$ cat src/rtl/stage_sequencer.sv
`default_nettype none
// ============================================================================
// Module      : stage_sequencer
// Description : Multi-cycle stage sequencer with run/halt/single-step control,
//               MFC wait states on fetch and data-memory stages, a wait
//               timeout fault and a retired-instruction counter.
// Revision    : 1.0 - initial release
// ============================================================================
module stage_sequencer #(
    parameter int NUM_STAGES  = 5,
    parameter int STAGE_W     = 4,
    parameter int FETCH_STAGE = 1,
    parameter int MEM_STAGE   = 4,
    parameter int MFC_TIMEOUT = 8,
    parameter int TMO_W       = 4,
    parameter int COUNT_W     = 16
) (
    input  logic                  Clock,
    input  logic                  Reset,
    input  logic                  Run,
    input  logic                  Step,
    input  logic                  Fetch_MFC,
    input  logic                  Mem_Access,
    input  logic                  Mem_MFC,
    output logic [STAGE_W-1:0]    Stage,
    output logic [NUM_STAGES-1:0] Stage_OneHot,
    output logic                  Stage_First,
    output logic                  Waiting,
    output logic                  Instr_Done,
    output logic [COUNT_W-1:0]    Instr_Count,
    output logic                  Halted,
    output logic                  Fault
);

    typedef enum logic [1:0] {
        ST_HALT  = 2'd0,
        ST_EXEC  = 2'd1,
        ST_FAULT = 2'd2
    } state_t;

    localparam logic [STAGE_W-1:0] C_STAGE_ONE = STAGE_W'(1);
    localparam logic [STAGE_W-1:0] C_STAGE_LAST = STAGE_W'(NUM_STAGES);
    localparam logic [STAGE_W-1:0] C_FETCH = STAGE_W'(FETCH_STAGE);
    localparam logic [STAGE_W-1:0] C_MEM = STAGE_W'(MEM_STAGE);
    localparam bit C_TMO_EN = (MFC_TIMEOUT > 0);
    localparam logic [TMO_W-1:0] C_TMO_LAST = TMO_W'(MFC_TIMEOUT > 0 ? MFC_TIMEOUT - 1 : 0);
    localparam logic [TMO_W-1:0] C_WCNT_MAX = {TMO_W{1'b1}};

    state_t                  state_q, state_d;
    logic [STAGE_W-1:0]      stage_q, stage_d;
    logic [NUM_STAGES-1:0]   onehot_q, onehot_d;
    logic [TMO_W-1:0]        wcnt_q, wcnt_d;
    logic [COUNT_W-1:0]      count_q, count_d;
    logic                    first_q, first_d;
    logic                    waiting_q, waiting_d;
    logic                    done_q, done_d;
    logic                    halted_q, halted_d;
    logic                    fault_q, fault_d;

    logic                    w_stall;
    logic                    w_timeout;

    // Stall and timeout detection for the current stage (MFCs only matter in eligible stages)
    always_comb begin
        w_stall = (state_q == ST_EXEC) &&
                  (((stage_q == C_FETCH) && !Fetch_MFC) ||
                   ((stage_q == C_MEM) && Mem_Access && !Mem_MFC));
        w_timeout = w_stall && C_TMO_EN && (wcnt_q == C_TMO_LAST);
    end

    // Next-state and next-output computation; every output is derived from next state
    always_comb begin
        state_d   = state_q;
        stage_d   = stage_q;
        wcnt_d    = wcnt_q;
        count_d   = count_q;
        first_d   = 1'b0;
        waiting_d = 1'b0;
        done_d    = 1'b0;
        onehot_d  = '0;

        case (state_q)
            ST_HALT: begin
                stage_d = '0;
                if (Run || Step) begin
                    state_d = ST_EXEC;
                    stage_d = C_STAGE_ONE;
                    first_d = 1'b1;
                    wcnt_d  = '0;
                end
            end
            ST_EXEC: begin
                if (w_timeout) begin
                    state_d = ST_FAULT;
                    stage_d = '0;
                    wcnt_d  = '0;
                end else if (w_stall) begin
                    waiting_d = 1'b1;
                    // Saturate so a disabled timeout never wraps the counter
                    if (wcnt_q != C_WCNT_MAX) begin
                        wcnt_d = wcnt_q + TMO_W'(1);
                    end
                end else if (stage_q == C_STAGE_LAST) begin
                    done_d  = 1'b1;
                    count_d = count_q + COUNT_W'(1);
                    wcnt_d  = '0;
                    // Run sampled at the end of the instruction decides continue vs halt
                    if (Run) begin
                        stage_d = C_STAGE_ONE;
                        first_d = 1'b1;
                    end else begin
                        state_d = ST_HALT;
                        stage_d = '0;
                    end
                end else begin
                    stage_d = stage_q + STAGE_W'(1);
                    first_d = 1'b1;
                    wcnt_d  = '0;
                end
            end
            ST_FAULT: begin
                stage_d = '0;
                wcnt_d  = '0;
            end
            default: begin
                state_d = ST_HALT;
                stage_d = '0;
                wcnt_d  = '0;
            end
        endcase

        for (int i = 0; i < NUM_STAGES; i++) begin
            if (stage_d == STAGE_W'(i + 1)) begin
                onehot_d[i] = 1'b1;
            end
        end

        halted_d = (state_d == ST_HALT);
        fault_d  = (state_d == ST_FAULT);
    end

    // State and registered outputs; reset takes priority over all activity
    always_ff @(posedge Clock) begin
        if (Reset) begin
            state_q   <= ST_HALT;
            stage_q   <= '0;
            onehot_q  <= '0;
            wcnt_q    <= '0;
            count_q   <= '0;
            first_q   <= 1'b0;
            waiting_q <= 1'b0;
            done_q    <= 1'b0;
            halted_q  <= 1'b1;
            fault_q   <= 1'b0;
        end else begin
            state_q   <= state_d;
            stage_q   <= stage_d;
            onehot_q  <= onehot_d;
            wcnt_q    <= wcnt_d;
            count_q   <= count_d;
            first_q   <= first_d;
            waiting_q <= waiting_d;
            done_q    <= done_d;
            halted_q  <= halted_d;
            fault_q   <= fault_d;
        end
    end

    assign Stage        = stage_q;
    assign Stage_OneHot = onehot_q;
    assign Stage_First  = first_q;
    assign Waiting      = waiting_q;
    assign Instr_Done   = done_q;
    assign Instr_Count  = count_q;
    assign Halted       = halted_q;
    assign Fault        = fault_q;

endmodule
`default_nettype wire

$ cat config.mk
export PLATFORM = ihp-sg13g2
export DESIGN_NAME = stage_sequencer
export DESIGN_NICKNAME = d
export VERILOG_FILES = /design/src/rtl/stage_sequencer.sv
export SDC_FILE = /design/constraint.sdc
export NUM_CORES = 1
export LEC_CHECK = 0
export ABC_AREA = 1
export BUFFER_PORTS_ARGS = -buffer_cell sg13g2_buf_2
export CELL_PAD_IN_SITES_DETAIL_PLACEMENT = 1
export CELL_PAD_IN_SITES_GLOBAL_PLACEMENT = 2
export CORE_MARGIN = 25
export CORE_UTILIZATION = 32
export CTS_BUF_LIST = sg13g2_buf_8
export CTS_CLUSTER_SIZE = 4
export DETAILED_ROUTE_END_ITERATION = 16
export PLACE_DENSITY_LB_ADDON = 0.3
export SKIP_CTS_REPAIR_TIMING = 1
export SYNTH_ARGS = -nofsm -noshare
export SYNTH_HDL_FRONTEND = slang
export SYNTH_SLANG_ARGS = --single-unit
$ cat constraint.sdc
create_clock -name Clock -period 1.3 [get_ports Clock]
set_input_delay 0.13 -clock Clock [delete_from_list [all_inputs] [get_ports Clock]]
set_output_delay 0.13 -clock Clock [all_outputs]
set_load 0.005 [all_outputs]
# Word-level counts from Yosys, hierarchy flattened
# Cells that the tools add are included.
[totals] ramBits=0 romBits=0 memories=0 wordCells=76 register_bits=36 latch_bits=0
[op_classes] reduce_logical=15 div_mod_pow=0 bitwise=3 n_lt_le_gt_ge=0 n_addsub=3 mux=30 n_mul=0 shifts=0 eq_ne=15
[ops] op="$mux 4" n=7
[ops] op="$eq 4x3->1 const B" n=5
[ops] op="$add 16x1->16 const B" n=1
[ops] op="$pmux 4 s2" n=2
[ops] op="$mux 1" n=14
[ops] op="$mux 2" n=5
[ops] op="$add 4x1->4 const B" n=2
[ops] op="$eq 4x1->1 const B" n=2
[ops] op="$eq 4x2->1 const B" n=2
[ops] op="$pmux 2 s3" n=1
[ops] op="$logic_and 1x1->1" n=5
[ops] op="$eq 2x2->1 const B" n=2
[ops] op="$logic_not 2->1" n=2
[ops] op="$ne 4x3->1 const B" n=1
[ops] op="$ne 4x4->1 const B" n=1
[ops] op="$reduce_and 4->1" n=1
[ops] op="$reduce_or 4->1" n=1
[ops] op="$not 1->1" n=3
[ops] op="$reduce_or 3->1" n=1
[ops] op="$eq 2x1->1 const B" n=1
[ops] op="$logic_not 1->1" n=2
[ops] op="$logic_or 1x1->1" n=2
[ops] op="$ne 2x2->1 const B" n=1
[ops] op="$pmux 1 s2" n=1
[ops] op="$reduce_and 2->1" n=1

# Logic depth before layout (Yosys ltp)
# Gate-level depths: netlist (run 1).
[logic_depth] ltp_word=10 depth_mapped=14

# Least setup slack after synthesis (run 1)
# OpenSTA, ideal clock, no wires.
[synth_path] path_type="register -> register" start="register stage_q[0] (netlist: Stage[0])" end="register count_q[14] (netlist: Instr_Count[14])" n_path_buf=0 setup_time_ps=119 path_stages_with_launch=14 setup_slack_ps=32 required_ps=1181 synth_period_minus_slack_ps=1268 arrival_ps=1149 path_cell_list="dfrbpq_1 -> inv_4 -> nor2_2 -> nand2_2 -> nor2_2 -> nand2_2 -> nor2_2 -> nand3_1 -> nor2_2 -> nand3_1 -> nor2_2 -> nand4_1 -> nand2_1 -> nor2_1"
[synth_between] elab_chain_len=8
[synth_rtl] element="start: declaration" line_no="50" source="logic [STAGE_W-1:0] stage_q, stage_d;"
[synth_rtl] element="start signal: assignment" line_no="157" source="stage_q <= stage_d;"
[synth_rtl] element="$eq 4x3->1" line_no="67" source="((stage_q == C_MEM) && Mem_Access && !Mem_MFC));"
[synth_rtl] element="$logic_and 1x1->1 (2 in a row)" line_no="67"
[synth_rtl] element="$logic_or 1x1->1" line_no="66" source="(((stage_q == C_FETCH) && !Fetch_MFC) ||"
[synth_rtl] element="$logic_and 1x1->1" line_no="65" source="w_stall = (state_q == ST_EXEC) &&"
[synth_rtl] element="$logic_and 1x1->1" line_no="68" source="w_timeout = w_stall && C_TMO_EN && (wcnt_q == C_TMO_LAST);"
[synth_rtl] element="$not 1->1 (no source line)"
[synth_rtl] element="$reduce_and 4->1 (no source line) (*)"
[synth_rtl] element="end signal: assignment" line_no="160" source="count_q <= count_d;"
[synth_rtl] element="end: declaration" line_no="53" source="logic [COUNT_W-1:0] count_q, count_d;"
# Every way passes the cells marked *; elsewhere a longest branch is shown, timed or not.
# A chain may end at the register's enable or synchronous reset.

# Worst setup path in the final report (run 1)
[layout_path] start="register stage_q[2] (netlist: Stage[2])" end="register count_q[10] (netlist: Instr_Count[10])"
# Same word-level chain as after synthesis.

==> impl_metrics.env, run 1 <==
export IMPL_p_int_uw=2053
export IMPL_clk_latency_ns=0.17
export IMPL_seq_power_share=0.606
export IMPL_period_share=1.007
export IMPL_antenna_left=0
export IMPL_fin_ws_ns=-0.009688
export IMPL_syn2layout_area_growth_pct=41.75
export IMPL_holdCritStartpoint="Reset"
export IMPL_ys_ff_latch=35
export IMPL_violations="negative setup slack"
export IMPL_pre_cts_slack_ns=-0.04950
export IMPL_first_global_vias=1579
export IMPL_nets=329
export IMPL_post_drt_wl_per_cell_um=20.63
export IMPL_ys_types=24
export IMPL_cp_cell_sequence="inv_4, nor2_2, nand2_2, nor2_2, nand2_2, nor2_2, nand3_1, nor2_2, nand3_1, buf_1, inv_2, nor2_2, nor3_1"
export IMPL_synth_cells=197
export IMPL_p_sw_uw=404.0
export IMPL_mostFrequentLayoutCells="buf_2 (43), buf_1 (39), tiehi (35), dfrbpq_1 (29), nor2_1 (29)"
export IMPL_rr_worst_depth=13
export IMPL_crit_slowest_cell="dfrbpq_2"
export IMPL_dp_cells=290
export IMPL_fmax_mhz=763.5
export IMPL_dr_pass1_iters=4
export IMPL_vias=1503
export IMPL_timing_rr_start="Stage[2]"
export IMPL_hold_end="Stage[2]"
export IMPL_synth_warning_count=1
export IMPL_crit_path_start_kind="flop"
export IMPL_ys_seq_area_frac=0.5669
export IMPL_crit_path_max_fanout=2
export IMPL_critPathBufInv=3
export IMPL_gp_congestion=0.4731
export IMPL_gr_total_overflow=0
export IMPL_cp_required_ns=1.33
export IMPL_status="complete, but fails checks"
export IMPL_die_x_um=147.2
export IMPL_ir_worst_vdd_uv=6846
export IMPL_antenna_found_initial=0
export IMPL_dp_hpwl_um=5130
export IMPL_drive_gt1_frac=0.3108
export IMPL_diodes=0
export IMPL_cap_violations=0
export IMPL_r2r_slack_ns=-0.01
export IMPL_cp_common_cell="nor2_2"
export IMPL_portBuffers=36
export IMPL_finClkSkew_ns=0.003972
export IMPL_htree_levels=3
export IMPL_io_pins=37
export IMPL_p_leak_uw=0.2886
export IMPL_setup_violations=3
export IMPL_syn_area_um2=3025
export IMPL_min_period_ns=1.310
export IMPL_drt_iter0_markers=63
export IMPL_p_clk_frac=0.342
export IMPL_cp_arrival_ns=1.34
export IMPL_crit_family="simple AND/OR/NAND/NOR gates"
export IMPL_hp_class="in2reg"
export IMPL_cts_made_buffers=9
export IMPL_rsz0062_at_grt="true"
export IMPL_hold_depth=2
export IMPL_switching_share=0.1644
export IMPL_root_buffer="buf_8"
export IMPL_n_tap_cell=0
export IMPL_cts_tree="built"
export IMPL_relSlewSlack=0.9104
export IMPL_grt_pass1_wl_um=9856
export IMPL_power_density_nw_per_um2=573.1
export IMPL_dieArea_um2=21670
export IMPL_critPathLaunch="Stage[2]"
export IMPL_utilization=0.4702
export IMPL_die_h_um=147.2
export IMPL_end_kind="flop"
export IMPL_reg2reg_to="Instr_Count[10]"
export IMPL_clk_pin_slew_worst_paths_ns=0.03
export IMPL_via_per_inst=4.625
export IMPL_tightest_slew_ns=0.2246
export IMPL_final_common_cell="buf_2"
export IMPL_rows=25
export IMPL_p_comb_frac=0.052
export IMPL_clk_path_buf_depth=2
export IMPL_grtUsageTotal=0.04148
export IMPL_slew_violations=0
export IMPL_wl_um=6704
export IMPL_drc_errors=0
export IMPL_cts_sinks=35
export IMPL_start_util=0.3317
export IMPL_synth_area_per_cell_um2=15.35
export IMPL_critPathKind="reg2reg"
export IMPL_core_area_um2=9117
export IMPL_grt_max_degree=9
export IMPL_final_cell_count_no_fill=325
export IMPL_max_stage_delay_ns=0.21
export IMPL_hold_violations=0
export IMPL_fanout_violations=0
[metal layers]
metal / vias up / global-route usage / routed length (um)
Metal1: 872 / - / -
Metal2: 625 / 0.1142 / 4177
Metal3: 6 / 0.05844 / 2504
Metal4: 0 / 0 / 23
Metal5: - / 0 / 0
[worst max path at each step]
| stage | end | depth (start not counted) | slack [ns] |
|---|---|---|---|
| after floorplan | Instr_Count[14] | 13 | 0.03 |
| after global placement | Instr_Count[15] | 9 | -0.05 |
| final | Instr_Count[10] | 13 | -0.01 |
| after detailed placement | Stage_OneHot[4] | 14 | -0.05 |
| after CTS | Stage_OneHot[4] | 14 | -0.07 |
| after global routing | Instr_Count[15] | 10 | -0.13 |
[cell type report]
type	instances	area, um2
Clock buffer	9	212.3
Clock inverter	5	27.22
Sequential cell	35	1725
Timing Repair Buffer	83	696.7
Fill cell	675	4830
Tie cell	35	254.0
Inverter	35	219.5
Multi-Input combinational cell	123	1152
[stage by stage]
step / TNS (ns) / power [uW] / hold slack [ns] / cell area [um2]
finish: -0.01886 / 2457 / 0.1469 / 4287
global route: -0.8876 / 2553 / 0.1421 / 4287
CTS: -0.3146 / 2454 / 0.1471 / 3997
detailed placement: -0.1918 / 1608 / 0.2954 / 3758
global placement: -0.1466 / 1606 / 0.2852 / 3758
floorplan: 0 / 1561 / 0.1946 / 3271
[sequential cells by signal, indices dropped and copies added (netlist names)]
signal	count
state_q	2
Stage_OneHot	5
Waiting	1
Stage	4
Instr_Done	1
Instr_Count	16
Halted	1
wcnt_q	4
Stage_First	1
[kinds of logic (layout without fill, tap and decap cells)]
logic type	Yosys count	after routing	share of synthesized area
other cells	1	35	0.002400
flops	35	35	0.5669
xor+xnor	1	1	0.004799
compound gates	13	13	0.04019
simple gates	109	109	0.3101
buf+inv	38	132	0.07558
[synthesized netlist by cell type]
cell type / instances / area, um2
nor4_1: 1 / 10.89
nor3_1: 21 / 190.5
o21ai_1: 2 / 18.14
nand2_1: 18 / 130.6
buf_4: 1 / 14.52
a21o_1: 1 / 12.70
nand2_2: 3 / 32.66
nand3b_1: 1 / 12.70
nand4_1: 6 / 65.32
buf_1: 2 / 14.52
nand2b_1: 2 / 18.14
nor3_2: 2 / 32.66
dfrbpq_1: 35 / 1715
nor2_2: 7 / 76.20
and2_1: 1 / 9.072
xnor2_1: 1 / 14.52
a21oi_1: 10 / 90.72
nor2_1: 37 / 268.5
tiehi: 1 / 7.258
inv_4: 1 / 10.89
inv_1: 32 / 174.2
inv_2: 2 / 14.52
nand3_1: 6 / 54.43
nor2b_1: 4 / 36.29
[power by group through the flow]
stage	Sequential [uW]	Combinational, uW	Clock (uW)
floorplan	1500	61.6	0
global route	1490	145	918
finish	1490	128	840
global placement	1500	107	0
detailed placement	1500	108	0
CTS	1490	109	858
[worst register-to-register path: cells and delay by family, from the launching register on]
kind,cells,stage delay (ns)
flip-flops,1,0.21
AND/OR/NAND/NOR,10,0.79
buffers and inverters,3,0.17
Power figures use the tool's default switching activity.
==> run 2: changes to the inputs <==
--- a/config.mk
+++ b/config.mk
@@ -9,12 +9,14 @@
 export BUFFER_PORTS_ARGS = -buffer_cell sg13g2_buf_2
 export CELL_PAD_IN_SITES_DETAIL_PLACEMENT = 1
 export CELL_PAD_IN_SITES_GLOBAL_PLACEMENT = 2
+export CORE_ASPECT_RATIO = 0.6
 export CORE_MARGIN = 25
 export CORE_UTILIZATION = 32
 export CTS_BUF_LIST = sg13g2_buf_8
 export CTS_CLUSTER_SIZE = 4
 export DETAILED_ROUTE_END_ITERATION = 16
 export PLACE_DENSITY_LB_ADDON = 0.3
+export SETUP_SLACK_MARGIN = 0.3
 export SKIP_CTS_REPAIR_TIMING = 1
 export SYNTH_ARGS = -nofsm -noshare
 export SYNTH_HDL_FRONTEND = slang
==> impl_metrics.env, run 2 (synthesis results as in run 1) <==
export IMPL_wl_um=7278
export IMPL_clk_pin_slew_worst_paths_ns=0.03
export IMPL_p_comb_frac=0.058
export IMPL_setup_violations=2
export IMPL_finClkSkew_ns=0.003669
export IMPL_drc_errors=0
export IMPL_use_metal3=0.07771
export IMPL_gr_total_overflow=0
export IMPL_gp_congestion=0.4963
export IMPL_violations="negative setup slack"
export IMPL_die_x_um=175.5
export IMPL_grt_pass1_wl_um=10280
export IMPL_cts_sinks=35
export IMPL_crit_path_start_kind="flop"
export IMPL_mostFrequentLayoutCells="buf_2 (48), buf_1 (41), tiehi (35), inv_1 (30), nor2_2 (30)"
export IMPL_cp_endpoint="Instr_Count[14]"
export IMPL_largest_reg_flops=16
export IMPL_hold_depth=2
export IMPL_utilization=0.5148
export IMPL_grt_max_degree=9
export IMPL_antenna_left=0
export IMPL_core_area_um2=8963
export IMPL_post_drt_wl_per_cell_um=21.60
export IMPL_cp_arrival_ns=1.43
export IMPL_antenna_found_initial=0
export IMPL_dieArea_um2=21990
export IMPL_grt_use_metal4=0
export IMPL_fmax_mhz=729.8
export IMPL_ir_worst_vdd_uv=14280
export IMPL_syn2layout_area_growth_pct=52.55
export IMPL_io_pins=37
export IMPL_power_density_nw_per_um2=537.4
export IMPL_holdWs_ns=0.1661
export IMPL_fillers=640
export IMPL_reg2reg_to="Instr_Count[14]"
export IMPL_drive_gt1_frac=0.4273
export IMPL_crit_path_max_fanout=3
export IMPL_nets=339
export IMPL_gr_usage_metal2=0.09265
export IMPL_vias=1606
export IMPL_drt_iter0_markers=49
export IMPL_cap_violations=0
export IMPL_seq_power_share=0.600
export IMPL_rows=19
export IMPL_dp_hpwl_um=5260
export IMPL_rr_worst_depth=13
export IMPL_n_tap_cell=0
export IMPL_timing_rr_start="Stage[2]"
export IMPL_clk_latency_ns=0.17
export IMPL_cts_tree="built"
export IMPL_switching_share=0.1685
export IMPL_portBuffers=36
export IMPL_via_per_inst=4.766
export IMPL_rsz0062_at_grt="true"
export IMPL_p_leak_uw=0.2616
export IMPL_fin_ws_ns=-0.07021
export IMPL_htree_levels=3
export IMPL_fanout_violations=0
export IMPL_final_common_cell="buf_2"
export IMPL_p_int_uw=2062
export IMPL_status="complete, but fails checks"
export IMPL_p_sw_uw=417.8
export IMPL_clk_path_buf_depth=2
export IMPL_hold_violations=0
export IMPL_critPathLaunch="Stage[2]"
export IMPL_tightest_slew_ns=0.2100
export IMPL_first_global_vias=1716
export IMPL_min_period_ns=1.370
export IMPL_hp_class="in2reg"
export IMPL_critPathKind="reg2reg"
export IMPL_end_kind="flop"
export IMPL_r2r_slack_ns=-0.07
export IMPL_start_util=0.3374
export IMPL_cts_made_buffers=9
export IMPL_top_usage_layer="Metal2"
export IMPL_diodes=0
export IMPL_slew_violations=0
export IMPL_grtUsageTotal=0.04224
export IMPL_die_h_um=125.3
export IMPL_p_clk_frac=0.342
export IMPL_cp_required_ns=1.36
export IMPL_period_share=1.054
export IMPL_root_buffer="buf_8"
export IMPL_relSlewSlack=0.9162
export IMPL_dr_pass1_iters=3
-- run 2: cell types whose count changed in the layout (fill, tap and decap cells not counted), sizes merged --
cell and change:
buf +10, inv +2
-- run 2: metrics by stage --
stage / TNS (ns) / std cells / power [uW] / instance area (um2) / setup slack (ns)
after CTS: -0.07738 / 310 / 2465 / 4057 / -0.03674
after global routing: -1.342 / 337 / 2558 / 4614 / -0.1836
after global placement: -0.01754 / 294 / 1610 / 3807 / -0.01754
after floorplan: 0 / 231 / 1563 / 3290 / 0.05226
final: -0.08852 / 337 / 2480 / 4614 / -0.07021
after detailed placement: -0.05394 / 294 / 1612 / 3807 / -0.03173
-- run 2: worst min path at each step --
stage | from | to | slack (ns)
final | Reset | Stage_OneHot[3] | 0.17
after global routing | Reset | Stage_OneHot[3] | 0.16
after CTS | Reset | Stage_OneHot[3] | 0.15
after detailed placement | wcnt_q[2] | wcnt_q[2] | 0.30
after global placement | wcnt_q[2] | wcnt_q[2] | 0.28
after floorplan | Reset | Stage[1] | 0.19
-- run 2: area by class of cell --
class	count	area, um2	area share
multi-input cells	123	1334	0.2890
clock inverters	7	38.10	0.008258
inverters	35	223.2	0.04837
tie cells	35	254.0	0.05505
flip-flops and latches	35	1725	0.3740
clock buffers	9	212.3	0.04601
repair buffers	93	827.4	0.1793
-- run 2: routing by layer --
| layer | part of all wire | vias to the layer above | wire, um |
|---|---|---|---|
| Metal1 | - | 889 | - |
| Metal2 | 0.54 | 717 | 3908 |
| Metal3 | 0.46 | 0 | 3370 |
| Metal4 | 0 | 0 | 0 |
| Metal5 | 0 | - | 0 |
-- run 2: power groups by stage --
stage / Sequential [uW] / Combinational [uW] / Clock, uW
after floorplan: 1500 / 61.7 / 0
after global placement: 1500 / 109 / 0
after detailed placement: 1500 / 111 / 0
after CTS: 1490 / 111 / 866
after global routing: 1490 / 161 / 908
final: 1490 / 143 / 848
-- run 2: critical path, stage by stage, from the launching register on --
cell      delay [ns]
dfrbpq_2        0.19
inv_4           0.03
nor2_2          0.07
nand2_2         0.08
nor2_2          0.10
nand2_2         0.08
nor2_2          0.07
nand3_1         0.11
nor2_2          0.07
nand3_1         0.13
nor2_2          0.12
nand4_1         0.10
nand2_1         0.05
nor2_1          0.03
==> run 3: changes to the inputs <==
--- a/config.mk
+++ b/config.mk
@@ -16,6 +16,7 @@
 export CTS_CLUSTER_SIZE = 4
 export DETAILED_ROUTE_END_ITERATION = 16
 export PLACE_DENSITY_LB_ADDON = 0.3
+export RECOVER_POWER = 50
 export SETUP_SLACK_MARGIN = 0.3
 export SKIP_CTS_REPAIR_TIMING = 1
 export SYNTH_ARGS = -nofsm -noshare
==> impl_metrics.env, run 3 (synthesis results as in run 1) <==
export IMPL_fillers=651
export IMPL_min_period_ns=1.370
export IMPL_nets=339
export IMPL_rsz0062_at_grt="true"
export IMPL_mostFrequentLayoutCells="buf_1 (55), tiehi (35), buf_2 (34), inv_1 (30), nor2_2 (30)"
export IMPL_die_h_um=125.3
export IMPL_crit_slowest_cell="dfrbpq_2"
export IMPL_cts_made_buffers=9
export IMPL_gp_congestion=0.4963
export IMPL_p_leak_uw=0.2608
export IMPL_cp_arrival_ns=1.43
export IMPL_hold_depth=2
export IMPL_cp_common_cell="nor2_2"
export IMPL_grtUsageTotal=0.04224
export IMPL_drt_iter0_markers=57
export IMPL_core_area_um2=8963
export IMPL_cp_required_ns=1.36
export IMPL_portBuffers=36
export IMPL_diodes=0
export IMPL_grt_pass1_wl_um=10280
export IMPL_power_density_nw_per_um2=539.8
export IMPL_first_global_vias=1716
export IMPL_period_share=1.054
export IMPL_pre_cts_slack_ns=-0.03173
export IMPL_crit_path_start_kind="flop"
export IMPL_clk_latency_ns=0.17
export IMPL_holdCritStartpoint="Reset"
export IMPL_io_pins=37
export IMPL_hold_end="Stage_OneHot[3]"
export IMPL_slew_violations=0
export IMPL_htree_levels=3
export IMPL_dr_pass1_iters=4
export IMPL_fmax_mhz=729.9
export IMPL_setup_violations=2
export IMPL_max_stage_delay_ns=0.19
export IMPL_drive_gt1_frac=0.3858
export IMPL_largest_reg_flops=16
export IMPL_post_drt_wl_per_cell_um=21.61
export IMPL_cts_sinks=35
export IMPL_start_util=0.3374
export IMPL_tightest_slew_ns=0.2086
export IMPL_clk_path_buf_depth=2
export IMPL_root_buffer="buf_8"
export IMPL_fin_ws_ns=-0.07008
export IMPL_dp_hpwl_um=5260
export IMPL_crit_family="simple AND/OR/NAND/NOR gates"
export IMPL_place_area_um2=3807
export IMPL_seq_area_um2=1725
export IMPL_status="complete, but fails checks"
export IMPL_finClkSkew_ns=0.003805
export IMPL_fin_area_um2=4589
export IMPL_cap_violations=0
export IMPL_rr_worst_depth=13
export IMPL_vias=1611
export IMPL_cp_cell_sequence="inv_4, nor2_2, nand2_2, nor2_2, nand2_2, nor2_2, nand3_1, nor2_2, nand3_1, nor2_2, nand4_1, nand2_1, nor2_1"
export IMPL_drc_errors=0
export IMPL_wl_um=7284
export IMPL_end_kind="flop"
export IMPL_reg2reg_to="Instr_Count[14]"
export IMPL_tns_ns=-0.08830
export IMPL_final_common_cell="buf_1"
export IMPL_n_tap_cell=0
export IMPL_clk_pin_slew_worst_paths_ns=0.03
export IMPL_crit_path_max_fanout=3
export IMPL_hold_violations=0
export IMPL_multi_input_area_um2=1334
export IMPL_timing_rr_start="Stage[2]"
export IMPL_r2r_slack_ns=-0.07
export IMPL_dp_cells=294
export IMPL_via_per_inst=4.780
export IMPL_syn2layout_area_growth_pct=51.71
export IMPL_gr_total_overflow=0
export IMPL_rows=19
export IMPL_cts_tree="built"
export IMPL_dieArea_um2=21990
export IMPL_grt_max_degree=9
export IMPL_final_cell_count_no_fill=337
export IMPL_critPathKind="reg2reg"
export IMPL_antenna_found_initial=0
export IMPL_ir_worst_vdd_uv=14300
export IMPL_hp_class="in2reg"
export IMPL_die_x_um=175.5
export IMPL_holdWs_ns=0.1658
export IMPL_violations="negative setup slack"
export IMPL_relSlewSlack=0.9168
export IMPL_critPathBufInv=1
export IMPL_antenna_left=0
export IMPL_fanout_violations=0
run 3: power breakdown:
part	total, uW	internal, uW	switching (uW)
clock network	848	524	324
registers	1490	1480	6.52
logic	141	53.4	87.1
total	2480	2060	417
run 3: worst max path at each step:
| stage | start | end | slack [ns] | depth (start not counted) |
|---|---|---|---|---|
| after floorplan | Stage[0] | Instr_Count[14] | 0.05 | 13 |
| after global placement | Instr_Count[1] | Instr_Count[15] | -0.02 | 9 |
| after detailed placement | Instr_Count[1] | Instr_Count[15] | -0.03 | 9 |
| after CTS | Instr_Count[1] | Instr_Count[15] | -0.04 | 9 |
| after global routing | Stage[0] | Instr_Count[14] | -0.18 | 13 |
| final | Stage[2] | Instr_Count[14] | -0.07 | 13 |
run 3: stage by stage:
| step | util | power (uW) |
|---|---|---|
| after global routing | 0.5119 | 2556 |
| after global placement | 0.4247 | 1610 |
| after CTS | 0.4526 | 2465 |
| after detailed placement | 0.4247 | 1612 |
| after floorplan | - | 1563 |
| final | 0.5119 | 2477 |
run 3: layout make-up:
cell class / instances / area share
Clock buffer: 9 / 0.04626
Tie cell: 35 / 0.05536
Inverter: 35 / 0.04864
Clock inverter: 7 / 0.008304
Sequential cell: 35 / 0.3760
Multi-Input combinational cell: 123 / 0.2906
Timing Repair Buffer: 93 / 0.1748
run 3: layer usage:
metal	GRT usage	vias up	wire (um)
Metal2	0.09265	718	3884
Metal3	0.07771	5	3376
Metal4	0	0	23
Metal1	-	888	-
Metal5	0	-	0
run 3: worst reg2reg max path, stage delays in order (launching register included):
cell and delay [ns]:
dfrbpq_2 0.19, inv_4 0.03, nor2_2 0.07, nand2_2 0.08
nor2_2 0.10, nand2_2 0.08, nor2_2 0.07, nand3_1 0.11
nor2_2 0.08, nand3_1 0.13, nor2_2 0.12, nand4_1 0.10
nand2_1 0.05, nor2_1 0.03
